This design was run with modified .lib files in place of the original ASAP7 PDK's. Gate delays, capacitances and power were changed (see the excerpt below), so these are not the results of the original ASAP7. The PDK's .lef, .gds and wire RC files are unchanged.

## src/rtl/uart_pkg.sv

```systemverilog
// Shared UART constants and the encoding of the transmit-arbiter state machine.
package uart_pkg;

    localparam int CLOCK_FREQ = 32'd50_000_000;
    localparam int BAUD_RATE  = 32'd9600;
    localparam int BAUD_COUNT = CLOCK_FREQ / BAUD_RATE;

    // 23 baud periods rounded up to the next 10k clocks: 120000 at 50 MHz / 9600 baud
    localparam int DEFAULT_TIMEOUT_CYCLES =
        ((32'd23 * BAUD_COUNT + 32'd9999) / 32'd10000) * 32'd10000;

    typedef enum logic [1:0] {
        ST_IDLE = 2'b00,
        ST_SEND = 2'b01,
        ST_GAP  = 2'b10
    } arb_state_t;

endpackage

```

## src/rtl/rr_pick.sv

```systemverilog
// Combinational round-robin selector: the first requester at or after last_id+1, wrapping.
module rr_pick
    import uart_pkg::*;
#(
    parameter int NUM_REQ = 4,
    parameter int ID_W    = $clog2(NUM_REQ)
) (
    input  logic [NUM_REQ-1:0] req,
    input  logic [ID_W-1:0]    last_id,
    output logic               any,
    output logic [ID_W-1:0]    winner
);

    logic [ID_W-1:0] idx_s;
    logic            hit_s;

    // Scan from the farthest offset down so the nearest requester after last_id wins
    always_comb begin
        any    = 1'b0;
        winner = '0;
        idx_s  = '0;
        hit_s  = 1'b0;
        for (int k = NUM_REQ; k >= 1; k--) begin
            idx_s  = ID_W'((int'(last_id) + k) % NUM_REQ);
            hit_s  = req[idx_s];
            any    = any | hit_s;
            winner = hit_s ? idx_s : winner;
        end
    end

endmodule

```

## src/rtl/uart_tx_arbiter.sv

```systemverilog
// Round-robin owner of a shared 8N1 transmitter: grant, hold the frame, wait for
// completion or watchdog abort, then an optional idle gap before the next grant.
module uart_tx_arbiter
    import uart_pkg::*;
#(
    parameter int NUM_REQ        = 4,
    parameter int GAP_CYCLES     = 0,
    parameter int TIMEOUT_CYCLES = DEFAULT_TIMEOUT_CYCLES
) (
    input  logic                       clk,
    input  logic                       reset,
    input  logic [NUM_REQ-1:0]         req_valid,
    input  logic [8*NUM_REQ-1:0]       req_data,
    output logic [NUM_REQ-1:0]         req_ack,
    output logic                       tx_start,
    output logic [7:0]                 tx_data,
    input  logic                       tx_done,
    output logic                       busy,
    output logic [$clog2(NUM_REQ)-1:0] cur_id,
    output logic                       frame_done,
    output logic                       timeout_err
);

    localparam int                  ID_W      = $clog2(NUM_REQ);
    localparam int                  WD_W      = $clog2(TIMEOUT_CYCLES);
    localparam logic [WD_W-1:0]     WD_LAST   = WD_W'(TIMEOUT_CYCLES - 1);
    localparam logic [15:0]         GAP_LOAD  = 16'(GAP_CYCLES - 1);
    localparam bit                  HAS_GAP   = (GAP_CYCLES != 0);
    localparam logic [ID_W-1:0]     LAST_INIT = ID_W'(NUM_REQ - 1);
    localparam logic [NUM_REQ-1:0]  ACK_ONE   = {{(NUM_REQ-1){1'b0}}, 1'b1};

    arb_state_t      state_r, state_next_s, after_frame_s;
    logic [ID_W-1:0] last_id_r;
    logic [ID_W-1:0] winner_s;
    logic            any_s;
    logic            grant_s, done_s, abort_s;
    logic [WD_W-1:0] wd_r;
    logic [15:0]     gap_r;

    rr_pick #(.NUM_REQ(NUM_REQ), .ID_W(ID_W)) u_pick (
        .req     (req_valid),
        .last_id (last_id_r),
        .any     (any_s),
        .winner  (winner_s)
    );

    assign after_frame_s = HAS_GAP ? ST_GAP : ST_IDLE;

    // Next-state and event decode; tx_done takes priority over watchdog expiry
    always_comb begin
        state_next_s = state_r;
        grant_s      = 1'b0;
        done_s       = 1'b0;
        abort_s      = 1'b0;
        case (state_r)
            ST_IDLE: begin
                if (any_s) begin
                    grant_s      = 1'b1;
                    state_next_s = ST_SEND;
                end else begin
                    state_next_s = ST_IDLE;
                end
            end
            ST_SEND: begin
                if (tx_done) begin
                    done_s       = 1'b1;
                    state_next_s = after_frame_s;
                end else if (wd_r == WD_LAST) begin
                    abort_s      = 1'b1;
                    state_next_s = after_frame_s;
                end else begin
                    state_next_s = ST_SEND;
                end
            end
            ST_GAP: begin
                if (gap_r == 16'd0) begin
                    state_next_s = ST_IDLE;
                end else begin
                    state_next_s = ST_GAP;
                end
            end
            default: state_next_s = ST_IDLE;
        endcase
    end

    // State register
    always_ff @(posedge clk or posedge reset) begin
        if (reset) begin
            state_r <= ST_IDLE;
        end else begin
            state_r <= state_next_s;
        end
    end

    // Registered transmitter interface, acknowledge and status pulses
    always_ff @(posedge clk or posedge reset) begin
        if (reset) begin
            tx_start    <= 1'b0;
            tx_data     <= 8'h00;
            req_ack     <= '0;
            busy        <= 1'b0;
            cur_id      <= '0;
            last_id_r   <= LAST_INIT;
            frame_done  <= 1'b0;
            timeout_err <= 1'b0;
        end else begin
            req_ack     <= grant_s ? (ACK_ONE << winner_s) : '0;
            frame_done  <= done_s;
            timeout_err <= abort_s;
            busy        <= (state_next_s != ST_IDLE);
            if (grant_s) begin
                tx_start  <= 1'b1;
                tx_data   <= req_data[{winner_s, 3'b000} +: 8];
                cur_id    <= winner_s;
                last_id_r <= winner_s;
            end else if (done_s || abort_s) begin
                tx_start  <= 1'b0;
            end
        end
    end

    // Watchdog and gap counter; both saturate at their terminal value
    always_ff @(posedge clk or posedge reset) begin
        if (reset) begin
            wd_r  <= '0;
            gap_r <= 16'd0;
        end else begin
            if (grant_s) begin
                wd_r <= '0;
            end else if (state_r == ST_SEND && wd_r != WD_LAST) begin
                wd_r <= wd_r + WD_W'(1);
            end
            if (done_s || abort_s) begin
                gap_r <= GAP_LOAD;
            end else if (state_r == ST_GAP && gap_r != 16'd0) begin
                gap_r <= gap_r - 16'd1;
            end
        end
    end

endmodule
```

## config.mk

```make
export PLATFORM = asap7
export DESIGN_NAME = uart_tx_arbiter
export DESIGN_NICKNAME = d
export VERILOG_FILES = /design/src/rtl/uart_pkg.sv /design/src/rtl/rr_pick.sv /design/src/rtl/uart_tx_arbiter.sv
export SDC_FILE = /design/constraint.sdc
export NUM_CORES = 1
export LEC_CHECK = 0
export ABC_AREA = 1
export BC_NLDM_LIB_FILES = /design/modified/asap7sc7p5t_AO_RVT_FF_nldm_211120.lib /design/modified/asap7sc7p5t_INVBUF_RVT_FF_nldm_220122.lib /design/modified/asap7sc7p5t_OA_RVT_FF_nldm_211120.lib /design/modified/asap7sc7p5t_SIMPLE_RVT_FF_nldm_211120.lib /design/modified/asap7sc7p5t_SEQ_RVT_FF_nldm_220123.lib
export CORE_ASPECT_RATIO = 1.2
export CORE_MARGIN = 1
export CORE_UTILIZATION = 30
export CORNER = BC
export DETAILED_ROUTE_END_ITERATION = 8
export DONT_BUFFER_PORTS = 1
export MAX_ROUTING_LAYER = M5
export PLACE_DENSITY_LB_ADDON = 0.15
export SLEW_MARGIN = 10
export SYNTH_ARGS = -nofsm -noshare
export SYNTH_HDL_FRONTEND = slang
export SYNTH_HIERARCHICAL = 1
export SYNTH_MINIMUM_KEEP_SIZE = 0
export SYNTH_SLANG_ARGS = --single-unit
```

## constraint.sdc

```tcl
# times in ps, capacitances in fF
create_clock -name clk -period 240 [get_ports clk]
set_input_delay 48 -clock clk [delete_from_list [all_inputs] [get_ports clk]]
set_output_delay 48 -clock clk [all_outputs]
set_load 1 [all_outputs]
```

## asap7_excerpts/config.mk

```make
# From asap7/config.mk (excerpt)
# The design's config.mk overrides what is set with ?=.
export DONT_USE_CELLS          = *x1p*_ASAP7* *xp*_ASAP7*
export DONT_USE_CELLS          += SDF* ICG*
export MIN_ROUTING_LAYER       ?= M2
export MIN_CLK_ROUTING_LAYER   ?= M4
export MAX_ROUTING_LAYER       ?= M7
```

## asap7_excerpts/tech.lef

```lef
# From asap7/lef/asap7_tech_1x_201209.lef (excerpt)
LAYER M1
  TYPE ROUTING ;
  DIRECTION VERTICAL ;
  PITCH 0.036 ;
  WIDTH 0.018 ;
END M1
LAYER M2
  TYPE ROUTING ;
  DIRECTION HORIZONTAL ;
  WIDTH 0.018 ;
  PITCH 0.045 0.036 ;
END M2
LAYER M3
  TYPE ROUTING ;
  DIRECTION VERTICAL ;
  PITCH 0.036 ;
  WIDTH 0.018 ;
END M3
LAYER M4
  TYPE ROUTING ;
  DIRECTION HORIZONTAL ;
  PITCH 0.048 ;
  WIDTH 0.024 ;
END M4
LAYER M5
  TYPE ROUTING ;
  DIRECTION VERTICAL ;
  PITCH 0.048 ;
  WIDTH 0.024 ;
END M5
LAYER M6
  TYPE ROUTING ;
  DIRECTION HORIZONTAL ;
  PITCH 0.064 ;
  WIDTH 0.032 ;
END M6
LAYER M7
  TYPE ROUTING ;
  DIRECTION VERTICAL ;
  PITCH 0.064 ;
  WIDTH 0.032 ;
  TYPE ROUTING ;
  DIRECTION VERTICAL ;
END M7
# From asap7/lef/asap7sc7p5t_28_R_1x_220121a.lef (excerpt)
SITE asap7sc7p5t
  CLASS CORE ;
  SIZE 0.054 BY 0.270 ;
END asap7sc7p5t
```

## asap7_excerpts/setRC.tcl

```tcl
# From asap7/setRC.tcl (excerpt)
# kohm/um and fF/um, for estimates until the routed wires are extracted.
set_layer_rc -layer M2 -resistance 4.62311E-02 -capacitance 1.84542E-01
set_layer_rc -layer M3 -resistance 3.63251E-02 -capacitance 1.53955E-01
set_layer_rc -layer M4 -resistance 2.03083E-02 -capacitance 1.89434E-01
set_layer_rc -layer M5 -resistance 1.93005E-02 -capacitance 1.71593E-01
set_layer_rc -layer M6 -resistance 1.18619E-02 -capacitance 1.76146E-01
set_layer_rc -layer M7 -resistance 1.25311E-02 -capacitance 1.47030E-01
set_wire_rc -signal -resistance 3.23151E-02 -capacitance 1.73323E-01
set_wire_rc -clock -resistance 5.13971E-02 -capacitance 1.44549E-01
```

## asap7_excerpts/modified/cells.lib

```liberty
/* Modified .lib (not the original ASAP7 values) */
/* Excerpt of the modified library that the flow read. It holds, for a selection of cell families,
   the type with the most instances after synthesis (run 1). It also covers part of the worst setup
   path after layout (run 1). Delay tables are given for some arcs of that path, cut to the rows and
   columns near its slews and loads. Where several tables fit an arc's edges, the slowest sets its
   delay; tables that set no delay on this path are left out. Further tables are examples, with
   their first few index points only. Units and nominal conditions, the same in each file, are given
   once. Everything else is left out. */
/* /design/modified/asap7sc7p5t_AO_RVT_FF_nldm_211120.lib (modified) */
library (asap7sc7p5t_AO_RVT_FF_nldm_211120) {
  delay_model : table_lookup;
  capacitive_load_unit (1,ff);
  leakage_power_unit : "1pW";
  time_unit : "1ps";
  voltage_unit : "1V";
  input_threshold_pct_fall : 50;
  input_threshold_pct_rise : 50;
  nom_voltage : 0.77;
  output_threshold_pct_fall : 50;
  output_threshold_pct_rise : 50;
  slew_lower_threshold_pct_fall : 10;
  slew_lower_threshold_pct_rise : 10;
  slew_upper_threshold_pct_fall : 90;
  slew_upper_threshold_pct_rise : 90;
  lu_table_template (delay_template_7x7_x1) {
    variable_1 : input_net_transition;
    variable_2 : total_output_net_capacitance;
  }
  cell (AO21x1_ASAP7_75t_R) {
    area : 0.08748;
    leakage_power () {
      value : 179.613;
    }
    pin (Y) {
      direction : output;
      function : "(A1 * A2) + (B)";
    }
    pin (A1) {
      direction : input;
      capacitance : 0.595208;
    }
    pin (A2) {
      direction : input;
      capacitance : 0.608806;
    }
    pin (B) {
      direction : input;
      capacitance : 0.609084;
    }
  }
  cell (AO22x1_ASAP7_75t_R) {
    area : 0.13122;
    pin (Y) {
      direction : output;
      function : "(A1 * A2) + (B1 * B2)";
      timing () {
        related_pin : "A2";
        timing_sense : positive_unate;
        timing_type : combinational;
        when : "(A1 * !B1 * !B2)";
        cell_rise (delay_template_7x7_x1) {
          index_1 ("20, 40, 80");
          index_2 ("0.72, 1.44, 2.88");
          values ( \
            "16.4517, 18.407, 21.8213", \
            "19.8442, 21.8174, 25.2863", \
            "24.2925, 26.3286, 29.7345" \
          );
        }
      }
    }
    pin (A1) {
      direction : input;
      capacitance : 0.398516;
    }
    pin (A2) {
      direction : input;
      capacitance : 0.433049;
    }
    pin (B1) {
      direction : input;
      capacitance : 0.421907;
    }
    pin (B2) {
      direction : input;
      capacitance : 0.447484;
    }
  }
}
/* /design/modified/asap7sc7p5t_INVBUF_RVT_FF_nldm_220122.lib (modified) */
library (asap7sc7p5t_INVBUF_RVT_FF_nldm_211120) {
  lu_table_template (delay_template_7x7_x1) {
    variable_1 : input_net_transition;
    variable_2 : total_output_net_capacitance;
  }
  cell (BUFx2_ASAP7_75t_R) {
    area : 0.0729;
    leakage_power () {
      value : 118.291;
    }
    pin (Y) {
      direction : output;
      function : "A";
      timing () {
        related_pin : "A";
        timing_sense : positive_unate;
        timing_type : combinational;
        cell_rise (delay_template_7x7_x1) {
          index_1 ("5, 10");
          index_2 ("1.44, 2.88");
          values ( \
            "9.88141, 11.6623", \
            "11.0687, 12.8451" \
          );
        }
      }
    }
    pin (A) {
      direction : input;
      capacitance : 0.611665;
    }
  }
  cell (INVx1_ASAP7_75t_R) {
    area : 0.04374;
    leakage_power () {
      value : 43.0534;
    }
    pin (Y) {
      direction : output;
      function : "!A";
      timing () {
        related_pin : "A";
        timing_sense : negative_unate;
        timing_type : combinational;
        cell_rise (delay_template_7x7_x1) {
          index_1 ("10, 20");
          index_2 ("11.52, 23.04");
          values ( \
            "28.5683, 52.9588", \
            "31.3565, 55.6901" \
          );
        }
      }
    }
    pin (A) {
      direction : input;
      capacitance : 0.717902;
    }
  }
}
/* /design/modified/asap7sc7p5t_OA_RVT_FF_nldm_211120.lib (modified) */
library (asap7sc7p5t_OA_RVT_FF_nldm_211120) {
  lu_table_template (delay_template_7x7_x1) {
    variable_1 : input_net_transition;
    variable_2 : total_output_net_capacitance;
  }
  cell (OA21x2_ASAP7_75t_R) {
    area : 0.10206;
    pin (Y) {
      direction : output;
      function : "(A1 * B) + (A2 * B)";
      timing () {
        related_pin : "A1";
        timing_sense : positive_unate;
        timing_type : combinational;
        cell_rise (delay_template_7x7_x1) {
          index_1 ("5, 10");
          index_2 ("1.44, 2.88");
          values ( \
            "14.9911, 17.4166", \
            "16.3919, 18.818" \
          );
        }
      }
    }
    pin (A1) {
      direction : input;
      capacitance : 0.544154;
    }
    pin (A2) {
      direction : input;
      capacitance : 0.570671;
    }
    pin (B) {
      direction : input;
      capacitance : 0.559962;
    }
  }
  cell (OAI21x1_ASAP7_75t_R) {
    area : 0.11664;
    leakage_power () {
      value : 124.541;
    }
    pin (Y) {
      direction : output;
      function : "(!A1 * !A2) + (!B)";
    }
    pin (A1) {
      direction : input;
      capacitance : 1.0905;
    }
    pin (A2) {
      direction : input;
      capacitance : 0.94945;
    }
    pin (B) {
      direction : input;
      capacitance : 1.21342;
    }
  }
}
/* /design/modified/asap7sc7p5t_SIMPLE_RVT_FF_nldm_211120.lib (modified) */
library (asap7sc7p5t_SIMPLE_RVT_FF_nldm_250407) {
  lu_table_template (delay_template_7x7) {
    variable_1 : input_net_transition;
    variable_2 : total_output_net_capacitance;
  }
  power_lut_template (power_template_7x7) {
    variable_1 : input_transition_time;
    variable_2 : total_output_net_capacitance;
  }
  cell (AND3x1_ASAP7_75t_R) {
    area : 0.08748;
    cell_leakage_power : 118.647;
    leakage_power () {
      value : 118.647;
    }
    pin (Y) {
      direction : output;
      function : "(A * B * C)";
      timing () {
        related_pin : "A";
        timing_sense : positive_unate;
        timing_type : combinational;
        cell_rise (delay_template_7x7) {
          index_1 ("5, 10, 20");
          index_2 ("0.72, 1.44");
          values ( \
            "10.262, 11.9299", \
            "11.0801, 12.7387", \
            "12.7018, 14.3691" \
          );
        }
      }
      internal_power () {
        related_pin : "C";
        rise_power (power_template_7x7) {
          index_1 ("5, 10, 20");
          index_2 ("0.72, 1.44");
          values ( \
            "0.293321, 0.301287", \
            "0.284672, 0.292552", \
            "0.276647, 0.281802" \
          );
        }
      }
    }
    pin (A) {
      direction : input;
      capacitance : 0.666388;
    }
    pin (B) {
      direction : input;
      capacitance : 0.624696;
    }
    pin (C) {
      direction : input;
      capacitance : 0.658325;
    }
  }
  cell (NAND2x1_ASAP7_75t_R) {
    area : 0.08748;
    cell_leakage_power : 134.362;
    leakage_power () {
      value : 134.362;
    }
    pin (Y) {
      direction : output;
      function : "(!A) + (!B)";
      internal_power () {
        related_pin : "B";
        rise_power (power_template_7x7) {
          index_1 ("5, 10");
          index_2 ("0.72, 1.44");
          values ( \
            "0.266762, 0.291657", \
            "0.243302, 0.264902" \
          );
        }
      }
    }
    pin (A) {
      direction : input;
      capacitance : 0.960292;
    }
    pin (B) {
      direction : input;
      capacitance : 0.961689;
    }
  }
  cell (NAND2x2_ASAP7_75t_R) {
    area : 0.1458;
    pin (Y) {
      direction : output;
      function : "(!A) + (!B)";
      timing () {
        related_pin : "B";
        timing_sense : negative_unate;
        timing_type : combinational;
        cell_rise (delay_template_7x7) {
          index_1 ("5, 10");
          index_2 ("1.44, 2.88");
          values ( \
            "4.63006, 6.16302", \
            "5.78377, 7.33059" \
          );
        }
      }
    }
    pin (A) {
      direction : input;
      capacitance : 1.86819;
    }
    pin (B) {
      direction : input;
      capacitance : 1.97737;
    }
  }
  cell (NOR2x1_ASAP7_75t_R) {
    area : 0.08748;
    cell_leakage_power : 61.011;
    leakage_power () {
      value : 61.011;
    }
    pin (Y) {
      direction : output;
      function : "(!A * !B)";
      timing () {
        related_pin : "A";
        timing_sense : negative_unate;
        timing_type : combinational;
        cell_rise (delay_template_7x7) {
          index_1 ("10, 20");
          index_2 ("2.88, 5.76, 11.52");
          values ( \
            "11.3376, 17.4163, 29.5083", \
            "13.2935, 19.4291, 31.5496" \
          );
        }
      }
    }
    pin (A) {
      direction : input;
      capacitance : 1.12212;
    }
    pin (B) {
      direction : input;
      capacitance : 1.13732;
    }
  }
  cell (OR4x1_ASAP7_75t_R) {
    area : 0.10206;
    cell_leakage_power : 113.362;
    leakage_power () {
      value : 113.362;
    }
    pin (Y) {
      direction : output;
      function : "(A) + (B) + (C) + (D)";
      timing () {
        related_pin : "A";
        timing_sense : positive_unate;
        timing_type : combinational;
        cell_rise (delay_template_7x7) {
          index_1 ("5, 10");
          index_2 ("0.72, 1.44, 2.88");
          values ( \
            "5.94077, 7.16738, 9.46779", \
            "6.7896, 8.01769, 10.3248" \
          );
        }
      }
    }
    pin (A) {
      direction : input;
      capacitance : 0.56496;
    }
    pin (B) {
      direction : input;
      capacitance : 0.527735;
    }
    pin (C) {
      direction : input;
      capacitance : 0.526607;
    }
    pin (D) {
      direction : input;
      capacitance : 0.542181;
    }
  }
  cell (TIEHIx1_ASAP7_75t_R) {
    area : 0.04374;
    cell_leakage_power : 2.22265;
    leakage_power () {
      value : 2.22265;
    }
    pin (H) {
      direction : output;
      function : "1";
    }
  }
  cell (XNOR2x1_ASAP7_75t_R) {
    area : 0.17496;
    pin (Y) {
      direction : output;
      function : "(A * B) + (!A * !B)";
      timing () {
        related_pin : "A";
        timing_sense : non_unate;
        timing_type : combinational;
        cell_rise (delay_template_7x7) {
          index_1 ("40, 80");
          index_2 ("2.88, 5.76");
          values ( \
            "15.0801, 20.6653", \
            "19.7597, 27.0247" \
          );
        }
      }
    }
    pin (A) {
      direction : input;
      capacitance : 1.89978;
    }
    pin (B) {
      direction : input;
      capacitance : 1.92014;
    }
  }
  cell (XOR2x2_ASAP7_75t_R) {
    area : 0.16038;
    cell_leakage_power : 211.345;
    leakage_power () {
      value : 211.345;
    }
    pin (Y) {
      direction : output;
      function : "(A * !B) + (!A * B)";
    }
    pin (A) {
      direction : input;
      capacitance : 1.12528;
    }
    pin (B) {
      direction : input;
      capacitance : 1.22237;
    }
  }
}
/* /design/modified/asap7sc7p5t_SEQ_RVT_FF_nldm_220123.lib (modified) */
library (asap7sc7p5t_SEQ_RVT_FF_nldm_220123) {
  lu_table_template (delay_template_7x7) {
    variable_1 : input_net_transition;
    variable_2 : total_output_net_capacitance;
  }
  power_lut_template (passive_power_template_7x1) {
    variable_1 : input_transition_time;
  }
  cell (DFFASRHQNx1_ASAP7_75t_R) {
    area : 0.37908;
    leakage_power () {
      value : 465.237;
    }
    pin (QN) {
      direction : output;
      function : "IQN";
      timing () {
        related_pin : "CLK";
        timing_sense : non_unate;
        timing_type : rising_edge;
        cell_fall (delay_template_7x7) {
          index_1 ("10, 20, 40");
          index_2 ("0.72, 1.44");
          values ( \
            "29.302, 32.323", \
            "31.4597, 34.4759", \
            "34.6553, 37.6689" \
          );
        }
      }
    }
    pin (CLK) {
      direction : input;
      capacitance : 0.513215;
      internal_power () {
        when : "(!D * !RESETN * !SETN * !QN)";
        rise_power (passive_power_template_7x1) {
          index_1 ("5, 10");
          values ( \
            "0.38802, 0.382406" \
          );
        }
      }
    }
    pin (D) {
      direction : input;
      capacitance : 0.635898;
    }
    pin (RESETN) {
      direction : input;
      capacitance : 0.818967;
    }
    pin (SETN) {
      direction : input;
      capacitance : 1.18775;
    }
    ff (IQN,IQNN) {
      clear : "!SETN";
      clocked_on : "CLK";
      next_state : "!D";
      preset : "!RESETN";
    }
  }
}
```

# results with the modified .lib
======== Use of the excerpt's cells after synthesis (run 1) ========
cells by type
  cell type                      number  total area (um^2)
  DFFASRHQNx1                    55      20.849
  NAND2x1                        54      4.724
  INVx1                          49      2.143
  AND3x1                         31      2.712
  AO21x1                         29      2.537
  NOR2x1                         27      2.362
  OAI21x1                        12      1.400
  OR4x1                          12      1.225
  NAND2x2                        11      1.604
  OA21x2                         10      1.021
  AO22x1                         8       1.050
  BUFx2                          7       0.510
  XOR2x2                         5       0.802
  XNOR2x1                        1       0.175
  TIEHIx1                        1       0.044
  types not in the excerpt (17)  69      7.100
  total                          381     50.257

======== Cell delays on the worst setup path of the routed design (run 1) ========
Loads are pin plus wire capacitance. Wire resistance can move a delay away from a plain table lookup.
launch
  kind .................................... reg2reg
  launch clock arrival .................... 34.9 ps
arc by arc
  cell type    arc      transitions  wire delay to the input (ps)  slew at the input (ps)  load (fF)  arc delay (ps)  output arrival (ps)
  DFFASRHQNx1  CLK->QN  rise->fall   0.0                           18.0                    0.74       31.1            66.0
  INVx1        A->Y     fall->rise   0.0                           10.9                    12.14      29.9            96.0
  XNOR2x1      A->Y     rise->rise   0.5                           62.4                    4.84       22.0            118.4
  INVx4        A->Y     rise->fall   0.4                           29.5                    2.88       6.4             125.2
  NAND2x2      A->Y     fall->rise   0.3                           8.2                     3.43       8.3             133.8
  NAND2x2      B->Y     rise->fall   0.3                           11.4                    1.88       5.1             139.3
  NAND2x2      A->Y     fall->rise   0.2                           6.5                     3.35       7.9             147.3
  NAND2x2      B->Y     rise->fall   0.2                           11.0                    2.01       5.2             152.7
  NAND2x2      B->Y     fall->rise   0.1                           6.5                     2.00       5.5             158.4
  NAND2x2      B->Y     rise->fall   0.1                           9.6                     4.46       6.9             165.4
  NOR2x1       A->Y     fall->rise   0.5                           10.7                    7.29       20.4            186.3
  AO22x1       A2->Y    rise->rise   0.5                           39.2                    0.96       20.3            207.1
  AO21x1       B->Y     rise->rise   0.1                           8.9                     0.58       9.0             216.2
  OA21x2       A1->Y    rise->rise   0.0                           5.7                     0.89       14.3            230.5
at the end point
  data arrival time ....................... 230.6 ps
  required time ........................... 265.3 ps
  setup slack ............................. 34.6 ps

# results with the modified .lib
==> results of run 1 <==
cell families after synthesis:
kind of cell | Yosys count | synth area share (%)
compound gates | 79 | 16.6
other cells | 1 | 0.0870
flops | 55 | 41.5
xor+xnor | 7 | 2.26
simple gates | 177 | 33.1
buf+inv | 62 | 6.47
cell usage after synthesis (all sizes together):
| library cell | count | area (um2) |
|---|---|---|
| AO22 | 8 | 1.05 |
| OR2 | 9 | 0.787 |
| OR5 | 1 | 0.117 |
| BUF | 9 | 0.744 |
| AND4 | 1 | 0.102 |
| OR3 | 3 | 0.262 |
| AOI21 | 18 | 2.10 |
| NOR2 | 28 | 2.51 |
| AO21 | 30 | 2.64 |
| AOI22 | 1 | 0.146 |
| INV | 53 | 2.51 |
| NAND2 | 65 | 6.33 |
| NAND3 | 3 | 0.481 |
| AND3 | 31 | 2.71 |
| TIEHI | 1 | 0.0437 |
| XNOR2 | 2 | 0.335 |
| DFFASRHQN | 55 | 20.8 |
| AND2 | 24 | 2.10 |
| OAI21 | 12 | 1.40 |
| OA21 | 10 | 1.02 |
| XOR2 | 5 | 0.802 |
| OR4 | 12 | 1.22 |
state kept, by name, indices dropped and copies added, names as in the netlist:
name and count:
wd_r 17, tx_data 8, state_r 2, busy 1, last_id_r 2, req_ack 4
tx_start 1, gap_r 16, frame_done 1, timeout_err 1, cur_id 2
routing by layer:
metal	vias to the layer above	GRT usage, %	share of wire, %
M1	1292	-	-
M2	1832	11.3	39
M3	106	11.8	50
M4	40	2.16	6.7
M5	0	1.80	4.3
M6	0	-	0
M7	-	-	0
how the worst max path moves through the flow:
| stage | startpoint | endpoint | slack (ps) | cells past startpoint |
|---|---|---|---|---|
| 2_1_floorplan | last_id_r[0]$_DFFE_PP1P_ | tx_data[1]$_DFFE_PP0P_ | 65 | 14 |
| 3_3_place_gp | last_id_r[0]$_DFFE_PP1P_ | tx_data[7]$_DFFE_PP0P_ | 41 | 13 |
| 3_5_place_dp | last_id_r[0]$_DFFE_PP1P_ | tx_data[7]$_DFFE_PP0P_ | 38 | 13 |
| 4_1_cts | last_id_r[0]$_DFFE_PP1P_ | tx_data[7]$_DFFE_PP0P_ | 35 | 13 |
| 5_1_grt | last_id_r[0]$_DFFE_PP1P_ | tx_data[7]$_DFFE_PP0P_ | 26 | 13 |
| 6_report | last_id_r[0]$_DFFE_PP1P_ | tx_data[7]$_DFFE_PP0P_ | 35 | 13 |
where the power goes:
part | internal, W | switching [W] | total, W | leakage [nW]
combinational | 0.000390 | 0.000547 | 0.000937 | 35.9
clock | 0.0000500 | 0.000123 | 0.000173 | 0.733
sequential | 0.000449 | 0.0000501 | 0.000499 | 15.4
layout make-up:
class / instances / area [um2] / share of cell area (%)
clock inverters: 3 / 0.233 / 0.415
clock buffers: 5 / 0.510 / 0.907
multi-input cells: 263 / 26.1 / 46.4
inverters: 53 / 2.51 / 4.46
repair buffers: 6 / 0.583 / 1.04
well taps: 104 / 3.03 / 5.39
tie cells: 55 / 2.41 / 4.28
flip-flops and latches: 55 / 20.8 / 37.1
cells in the final DEF, fill, tap and decap left out, types with 2 or more instances in the layout:
cell type,instances
AND2x2,24
AND3x1,31
AO21x1,29
AO22x1,8
AOI21x1,18
BUFx3,5
BUFx4,5
DFFASRHQNx1,55
INVx1,49
INVx3,3
INVx4,2
NAND2x1,54
NAND2x2,11
NAND3x1,3
NOR2x1,27
OA21x2,10
OAI21x1,12
OR2x2,9
OR3x1,3
OR4x1,12
TIEHIx1,55
XOR2x2,5
per-stage QoR:
stage / utilization [%] / cell area (um2) / power, W
6_report: 34.0 / 56.2 / 0.00161
5_1_grt: 34.0 / 56.2 / 0.00169
4_1_cts: 34.0 / 56.2 / 0.00163
3_5_place_dp: 33.6 / 55.5 / 0.00145
3_3_place_gp: 33.6 / 55.5 / 0.00145
2_1_floorplan: - / 52.6 / 0.00136
worst max-delay path: cells and delay by family, from the launching register on:
kind / cells / cell delay, ps
buffers and inverters: 2 / 36
DFF: 1 / 31
AOI/OAI and AO/OA: 3 / 44
and+or+nand+nor: 7 / 59
xor gates and xnor gates: 1 / 22
==> reports/metrics.yaml, run 1 <==
setup_path:
  startpoint_type: "register"
  r2r_cells: 13
  crit_path_frequent_cell: "NAND2x2"
  path_cells: "INVx1 -> XNOR2x1 -> INVx4 -> NAND2x2 -> NAND2x2 -> NAND2x2 -> NAND2x2 -> NAND2x2 -> NAND2x2 -> NOR2x1 -> AO22x1 -> AO21x1 -> OA21x2"
  r2r_setup_slack_ps: 35
  worstPathArrival_ps: 231
  max_stage_delay_ps: 31
  cp.required_ps: 265
  regToRegEndpoint: "tx_data[7]$_DFFE_PP0P_"
  end_kind: "register"
  cp_max_fo: 9
  reg2reg_from: "last_id_r[0]$_DFFE_PP1P_"
  crit_type: "reg2reg"
  critical-path-slowest-cell: "DFFASRHQNx1"
clock_network:
  clkLatencyLatePin_ps: 35
  cts-htree-levels: 2
  path_clk_slew_ps: 19
  cts-resized-gates: 0
  cts-root-buf: "BUFx4"
  cts_made_buffers: 5
  cts_setup_buffers: 0
  cts_tree: "built"
  clockBufferDepth: 2
  hold_buffers: 0
  clkSinkCount: 55
place:
  routabilityCongestion: 0.576
  portBuffers: 0
  dp_slack_ps: 37.7
  dp_cells: 536
  hpwlAfterDp_um: 749
floorplan:
  core_um2: 165
  die_y_um: 16.2
  die_area_um2: 223
  initial_core_util_pct: 30.4
  pin_count: 57
  die_x_um: 13.8
  fp-row-count: 52
power:
  p_leak_nw: 52.0
  power_per_cell_area_mw_per_mm2: 28600
  vdd_drop_max_mv: 5.18
synth:
  synthCells: 381
  yosys.cell_types.count: 32
  yosys_warnings: 33
  netlist_area_um2: 50.3
  synth-seq-cells: 55
  seq_area_frac_synth_pct: 41.5
  syn_avg_cell_area_um2: 0.132
route:
  wl_um: 968
  dr_wl_m3_um: 486
  dr.first_iter.drc_count: 40
  route.m4.wl_um: 65
  drt-pass1-iter-count: 3
  vias: 3270
  wl_m2_um: 373
  post_drt_via_cell_ratio: 6.01
  wl_per_cell_um: 1.78
  drc: 0
  ant_nets: 0
min_path:
  hold_start: "req_data[27]"
  min_to: "tx_data[3]$_DFFE_PP0P_"
  hold_path_class: "in2reg"
  hold_depth: 2
global_routing:
  grt_util_all_layers_pct: 7.25
  overflow: 0
  first_global_vias: 3251
  grt_pass1_wl_um: 1620
  grt_max_degree: 35
timing:
  finalCriticalPeriod_ps: 205
  whs_ps: 12.0
  grt_setup_unrepaired: "false"
  finalHoldViolCount: 0
  tightest_slew_ps: 107
  worst_clock_skew_ps: 2.66
  final.setup.tns_ps: 0
  drv_slew: 0
  finalSetupViolCount: 0
  maxSlewHeadroom_pct: 66.7
  setup_slack_ps: 34.6
  max_freq_mhz: 4870
  finalCritPeriodShare_pct: 85.6
cells_and_area:
  nets: 478
  layout-drive-gt1-share_pct: 18.2
  fillers: 836
  final_cells: 544
  antennaDiodeCount: 0
  area_growth_pct: 11.9
flow_run:
  drv_cap: 0
run_status:
  outcome: "finished clean"
No activity file was read; power rests on OpenSTA's default activity.
==> run 2: changes to the inputs <==
--- a/config.mk
+++ b/config.mk
@@ -9,7 +9,7 @@
 export BC_NLDM_LIB_FILES = /design/modified/asap7sc7p5t_AO_RVT_FF_nldm_211120.lib /design/modified/asap7sc7p5t_INVBUF_RVT_FF_nldm_220122.lib /design/modified/asap7sc7p5t_OA_RVT_FF_nldm_211120.lib /design/modified/asap7sc7p5t_SIMPLE_RVT_FF_nldm_211120.lib /design/modified/asap7sc7p5t_SEQ_RVT_FF_nldm_220123.lib
 export CORE_ASPECT_RATIO = 1.2
 export CORE_MARGIN = 1
-export CORE_UTILIZATION = 30
+export CORE_UTILIZATION = 45
 export CORNER = BC
 export DETAILED_ROUTE_END_ITERATION = 8
 export DONT_BUFFER_PORTS = 1
# results with the modified .lib
==> run 2 against run 1 <==
Net effect: worst setup slack gained 2.6 ps; critical path depth is the same; worst hold slack gained 0.27 ps; via count is 1.3% lower; sequential share of layout area rose by 0.37 points; register-to-register slack gained 3 ps; non-clock buffer count grew 1; global-route usage up 2.0 points; die area is 29% lower; critical endpoint unchanged; highest routed layer unchanged.
==> reports/metrics.yaml, run 2 (synthesis gave the netlist of run 1 again) <==
route:
  ant_nets: 0  # unchanged
  route.m4.wl_um: 49  # -25%
  post_drt_via_cell_ratio: 6.15  # +2.3%
  dr.first_iter.drc_count: 68  # +70%
  drt-pass1-iter-count: 3  # unchanged
  dr_wl_m3_um: 420  # -14%
  drc: 0  # unchanged
  wl_um: 860  # -11%
  wl_m2_um: 357  # -4.3%
  highest_layer: "M5"
  wl_per_cell_um: 1.64  # -7.9%
  vias: 3229  # -1.3%
timing:
  finalCriticalPeriod_ps: 203  # -2.62 ps
  drv_slew: 0  # unchanged
  tightest_slew_ps: 65.9  # -40.7 ps
  finalSetupViolCount: 0  # unchanged
  worst_clock_skew_ps: 2.34  # -0.325 ps
  final.setup.tns_ps: 0  # unchanged
  finalHoldViolCount: 0  # unchanged
  finalCritPeriodShare_pct: 84.5  # -1.1 points
  grt_setup_unrepaired: "false"
  maxSlewHeadroom_pct: 79.4  # +13 points
  max_freq_mhz: 4930  # +1.3%
floorplan:
  die_area_um2: 158  # -29%
  initial_core_util_pct: 46.1  # +16 points
  die_y_um: 13.6  # -16%
  fp-row-count: 42  # -19%
  core_um2: 109  # -34%
  die_x_um: 11.6  # -16%
  pin_count: 57  # unchanged
min_path:
  min_to: "frame_done$_DFF_PP0_"
  hold_depth: 1  # -1
  hold_path_class: "in2reg"
  hold_start: "tx_done"
cells_and_area:
  fillers: 614  # -27%
  layout-drive-gt1-share_pct: 18.4  # +0.19 points
  multiInputGateArea_um2: 26.1  # unchanged
  seqCellArea_um2: 20.8  # unchanged
  final_cell_mix: "DFFASRHQNx1 (55), TIEHIx1 (55), NAND2x1 (54)"
  largestRegisters: "wd_r: 17 flops, gap_r: 16 flops, tx_data: 8 flops"
  fin_util_pct: 51.1  # +17 points
  nets: 479  # +0.21%
  regMostFlops: "wd_r"
  area_growth_pct: 10.8
  antennaDiodeCount: 0  # unchanged
  largest_register_ffs: 17  # unchanged
clock_network:
  cts-resized-gates: 0  # unchanged
  path_clk_slew_ps: 18  # about the same
  cts_setup_buffers: 0  # unchanged
  cts_made_buffers: 5  # unchanged
  hold_buffers: 0  # unchanged
  clkLatencyLatePin_ps: 35  # about the same
  cts-root-buf: "BUFx4"
  clkSinkCount: 55  # unchanged
  cts_tree: "built"
  cts-htree-levels: 2  # unchanged
  clockBufferDepth: 2  # unchanged
global_routing:
  overflow: 0  # unchanged
  grt_max_degree: 26  # -26%
  grt_pass1_wl_um: 1440  # -11%
  grt_util_all_layers_pct: 9.21  # +2.0 points
  first_global_vias: 3207  # -1.4%
setup_path:
  r2r_setup_slack_ps: 37  # +3 ps
  crit_path_frequent_cell: "NAND2x2"
  worstPathArrival_ps: 227  # -3 ps
  r2r_cells: 13  # unchanged
  cp.required_ps: 265  # about the same
  critical-path-slowest-cell: "DFFASRHQNx1"
  reg2reg_from: "last_id_r[0]$_DFFE_PP1P_"
  cp_max_fo: 9  # unchanged
  startpoint_type: "register"
  end_kind: "register"
  max_stage_delay_ps: 32  # about the same
  regToRegEndpoint: "tx_data[7]$_DFFE_PP0P_"
  crit_type: "reg2reg"
  path_cells: "INVx1 -> XNOR2x1 -> INVx4 -> NAND2x2 -> NAND2x2 -> NAND2x2 -> NAND2x2 -> NAND2x2 -> NAND2x2 -> NOR2x1 -> AO22x1 -> AO21x1 -> OA21x2"
place:
  hpwlAfterDp_um: 671  # -10%
  portBuffers: 0  # unchanged
  routabilityCongestion: 0.582  # +0.95%
flow_run:
  drv_cap: 0  # unchanged
power:
  p_leak_nw: 52.0  # unchanged
  vdd_drop_max_mv: 9.31  # +80%
  power_per_cell_area_mw_per_mm2: 28600  # about the same
run_status:
  outcome: "finished clean"
run 2: cell types whose count changed in the layout (fill, tap and decap cells not counted):
cell,previous run,this run
BUFx3,5,7
BUFx6f,1,0
run 2: metrics by stage:
step / hold WS, ps / worst slack (ps) / total power (W) / instance area, um2 / std cells
2_1_floorplan: 29.2 / 64.9 / 0.00136 / 52.6 / 435
3_3_place_gp: 31.0 / 43.3 / 0.00143 / 54.9 / 517
3_5_place_dp: 30.4 / 39.3 / 0.00144 / 54.9 / 517
4_1_cts: 11.4 / 36.9 / 0.00161 / 55.7 / 525
5_1_grt: 10.1 / 30.7 / 0.00166 / 55.7 / 525
6_report: 12.3 / 37.3 / 0.00159 / 55.7 / 525
run 2: layout make-up:
class                   instances  area share, %
flip-flops and latches         55           37.4
tie cells                      55           4.32
well taps                      84           4.40
multi-input cells             263           46.9
inverters                      53           4.50
clock inverters                 3          0.419
clock buffers                   5          0.916
repair buffers                  7           1.10
run 2: worst max-delay path: cells and delay by family, from the launching register on:
| family | cells | cell delay [ps] |
|---|---|---|
| xor+xnor | 1 | 22 |
| flops | 1 | 32 |
| buf+inv | 2 | 37 |
| compound gates | 3 | 41 |
| simple gates | 7 | 57 |
run 2: power by group:
part | total, W | switching, W | leakage (nW) | internal (W)
Combinational | 0.000923 | 0.000533 | 35.9 | 0.000390
Sequential | 0.000500 | 0.0000509 | 15.4 | 0.000449
Clock | 0.000169 | 0.000119 | 0.733 | 0.0000500
run 2: metal layers:
layer  track usage (%)  vias to the layer above
M7                   -                        -
M6                   -                        0
M5                2.07                        0
M4                1.85                       26
M3                14.3                      121
M2                16.3                     1788
M1                   -                     1294
run 2: worst max path at each step:
| stage | from | end | cells after the start |
|---|---|---|---|
| 2_1_floorplan | last_id_r[0]$_DFFE_PP1P_ | tx_data[1]$_DFFE_PP0P_ | 14 |
| 4_1_cts | last_id_r[0]$_DFFE_PP1P_ | tx_data[7]$_DFFE_PP0P_ | 13 |
| 3_5_place_dp | last_id_r[0]$_DFFE_PP1P_ | tx_data[1]$_DFFE_PP0P_ | 13 |
| 6_report | last_id_r[0]$_DFFE_PP1P_ | tx_data[7]$_DFFE_PP0P_ | 13 |
| 5_1_grt | last_id_r[0]$_DFFE_PP1P_ | tx_data[7]$_DFFE_PP0P_ | 13 |
| 3_3_place_gp | last_id_r[0]$_DFFE_PP1P_ | tx_data[1]$_DFFE_PP0P_ | 13 |
==> run 3: changes to the inputs <==
==> constraint.sdc (replaced) <==
# times in ps, capacitances in fF
create_clock -name clk -period 205 [get_ports clk]
set_input_delay 41 -clock clk [delete_from_list [all_inputs] [get_ports clk]]
set_output_delay 41 -clock clk [all_outputs]
set_load 1 [all_outputs]
# results with the modified .lib
==> run 3 against run 2 <==
Net effect: design area rose by 0.84%; sequential cell count did not move; via count rose by 2.0%; register-to-register slack got worse by 19 ps; worst hold slack got worse by 10 ps; critical path type unchanged.
==> reports/metrics.yaml, run 3 (synthesis gave the netlist of run 1 again) <==
floorplan:
  initial_core_util_pct: 46.1  # unchanged
  die_area_um2: 158  # unchanged
  die_y_um: 13.6  # unchanged
  die_x_um: 11.6  # unchanged
  core_um2: 109  # unchanged
  pin_count: 57  # unchanged
  fp-row-count: 42  # unchanged
setup_path:
  cp-endpoint: "tx_data[6]$_DFFE_PP0P_"
  cp_max_fo: 9  # unchanged
  startpoint_type: "register"
  crit_start: "last_id_r[0]$_DFFE_PP1P_"
  crit_type: "reg2reg"
  reg2reg_from: "last_id_r[0]$_DFFE_PP1P_"
  regToRegEndpoint: "tx_data[6]$_DFFE_PP0P_"
  worstPathArrival_ps: 219  # -8 ps
  crit_path_frequent_cell: "NAND2x1"
  r2r_cells: 14  # +1
  r2r_setup_slack_ps: 18  # -19 ps
  end_kind: "register"
  max_stage_delay_ps: 31  # about the same
  path_cells: "INVx1 -> BUFx3 -> INVx8 -> NAND2x2 -> NAND2x2 -> NAND2x1 -> NAND2x1 -> NAND2x1 -> OAI21x1 -> INVx1 -> NOR2x1 -> AO22x1 -> AO21x1 -> OA21x2"
  critical-path-slowest-cell: "DFFASRHQNx1"
  cp.required_ps: 237  # -28 ps
clock_network:
  path_clk_slew_ps: 19  # about the same
  clkSinkCount: 55  # unchanged
  hold_buffers: 0  # unchanged
  cts-root-buf: "BUFx4"
  cts_made_buffers: 5  # unchanged
  cts-htree-levels: 2  # unchanged
  clockBufferDepth: 2  # unchanged
  cts-resized-gates: 0  # unchanged
  cts_setup_buffers: 0  # unchanged
  clkLatencyLatePin_ps: 35  # about the same
  cts_tree: "built"
timing:
  finalCriticalPeriod_ps: 187  # -15.7 ps
  finalHoldViolCount: 0  # unchanged
  drv_slew: 0  # unchanged
  worst_clock_skew_ps: 2.58  # +0.237 ps
  maxSlewHeadroom_pct: 79.3  # -0.14 points
  finalCritPeriodShare_pct: 91.2  # +6.8 points
  max_freq_mhz: 5350  # +8.4%
  setup_slack_ps: 18.0  # -19.3 ps
  whs_ps: 1.85  # -10.4 ps
  tightest_slew_ps: 66.4  # +0.448 ps
  final.setup.tns_ps: 0  # unchanged
  grt_setup_unrepaired: "false"
  finalSetupViolCount: 0  # unchanged
power:
  power_per_cell_area_mw_per_mm2: 34000  # +19%
  finalPower_w: 0.00191  # +20%
  vdd_drop_max_mv: 8.12  # -13%
  p_leak_nw: 52.6  # +1.2%
cells_and_area:
  area_growth_pct: 11.7
  regMostFlops: "wd_r"
  final_cell_mix: "DFFASRHQNx1 (55), TIEHIx1 (55), NAND2x1 (54)"
  layout-drive-gt1-share_pct: 18.7  # +0.37 points
  largest_register_ffs: 17  # unchanged
  nets: 481  # +0.42%
  largestRegisters: "wd_r: 17 flops, gap_r: 16 flops, tx_data: 8 flops"
  antennaDiodeCount: 0  # unchanged
  final_area_um2: 56.1  # +0.84%
route:
  route.m4.wl_um: 53  # +8.2%
  dr_wl_m3_um: 436  # +3.8%
  drc: 0  # unchanged
  post_drt_via_cell_ratio: 6.25  # +1.7%
  ant_nets: 0  # unchanged
  wl_um: 871  # +1.3%
  wl_per_cell_um: 1.65  # +0.89%
  drt-pass1-iter-count: 4  # +1
  dr.first_iter.drc_count: 60  # -12%
  vias: 3295  # +2.0%
  wl_m2_um: 351  # -1.7%
place:
  portBuffers: 0  # unchanged
  dp_slack_ps: 22.1  # -17.2 ps
  place_area_um2: 55.2  # +0.53%
  hpwlAfterDp_um: 680  # +1.3%
  routabilityCongestion: 0.587  # +0.86%
min_path:
  hold_path_class: "in2async"
run_status:
  outcome: "finished clean"
global_routing:
  overflow: 0  # unchanged
  grt_util_all_layers_pct: 9.20  # about the same
  first_global_vias: 3178  # -0.90%
  grt_pass1_wl_um: 1450  # +0.55%
  grt_max_degree: 26  # unchanged
flow_run:
  drv_cap: 0  # unchanged
-- run 3: cell types whose count changed in the layout (fill, tap and decap cells not counted) --
cell	before	now
BUFx6f	0	2
BUFx12	0	1
INVx3	3	1
INVx4	2	3
-- run 3: power by group --
group	switching, W	internal [W]
clock	0.000138	0.0000848
combinational	0.000628	0.000474
sequential	0.0000604	0.000526
-- run 3: stage by stage --
stage,std cells,utilization (%)
2_1_floorplan,435,-
3_3_place_gp,519,50.7
3_5_place_dp,519,50.7
5_1_grt,527,51.5
4_1_cts,527,51.5
6_report,527,51.5
-- run 3: worst max-delay path: cells and delay by family (launching register included) --
family	cells	cell delay, ps
compound gates	4	58
flops	1	31
buf+inv	4	41
simple gates	6	50
-- run 3: layout make-up --
type	instances	area (um2)
Sequential cell	55	20.8
Tap cell	84	2.45
Tie cell	55	2.41
Inverter	53	2.51
Clock inverter	2	0.175
Timing Repair Buffer	9	0.904
Fill cell	622	52.9
Clock buffer	6	0.744
Multi-Input combinational cell	263	26.1
-- run 3: how the worst min path moves through the flow --
stage	endpoint	slack, ps
finish	req_ack[0]$_DFF_PP0_	2
detailed placement	tx_data[3]$_DFFE_PP0P_	30
global route	req_ack[0]$_DFF_PP0_	2
floorplan	tx_data[3]$_DFFE_PP0P_	29
CTS	tx_data[2]$_DFFE_PP0P_	3
global placement	tx_data[3]$_DFFE_PP0P_	31
-- run 3: per-layer routing --
layer,track usage [%],vias up,share of wire [%]
M6,-,0,0
M7,-,-,0
M1,-,1298,-
M5,1.99,0,3.4
M4,1.83,22,6.1
M2,15.5,1830,40
M3,15.0,145,50
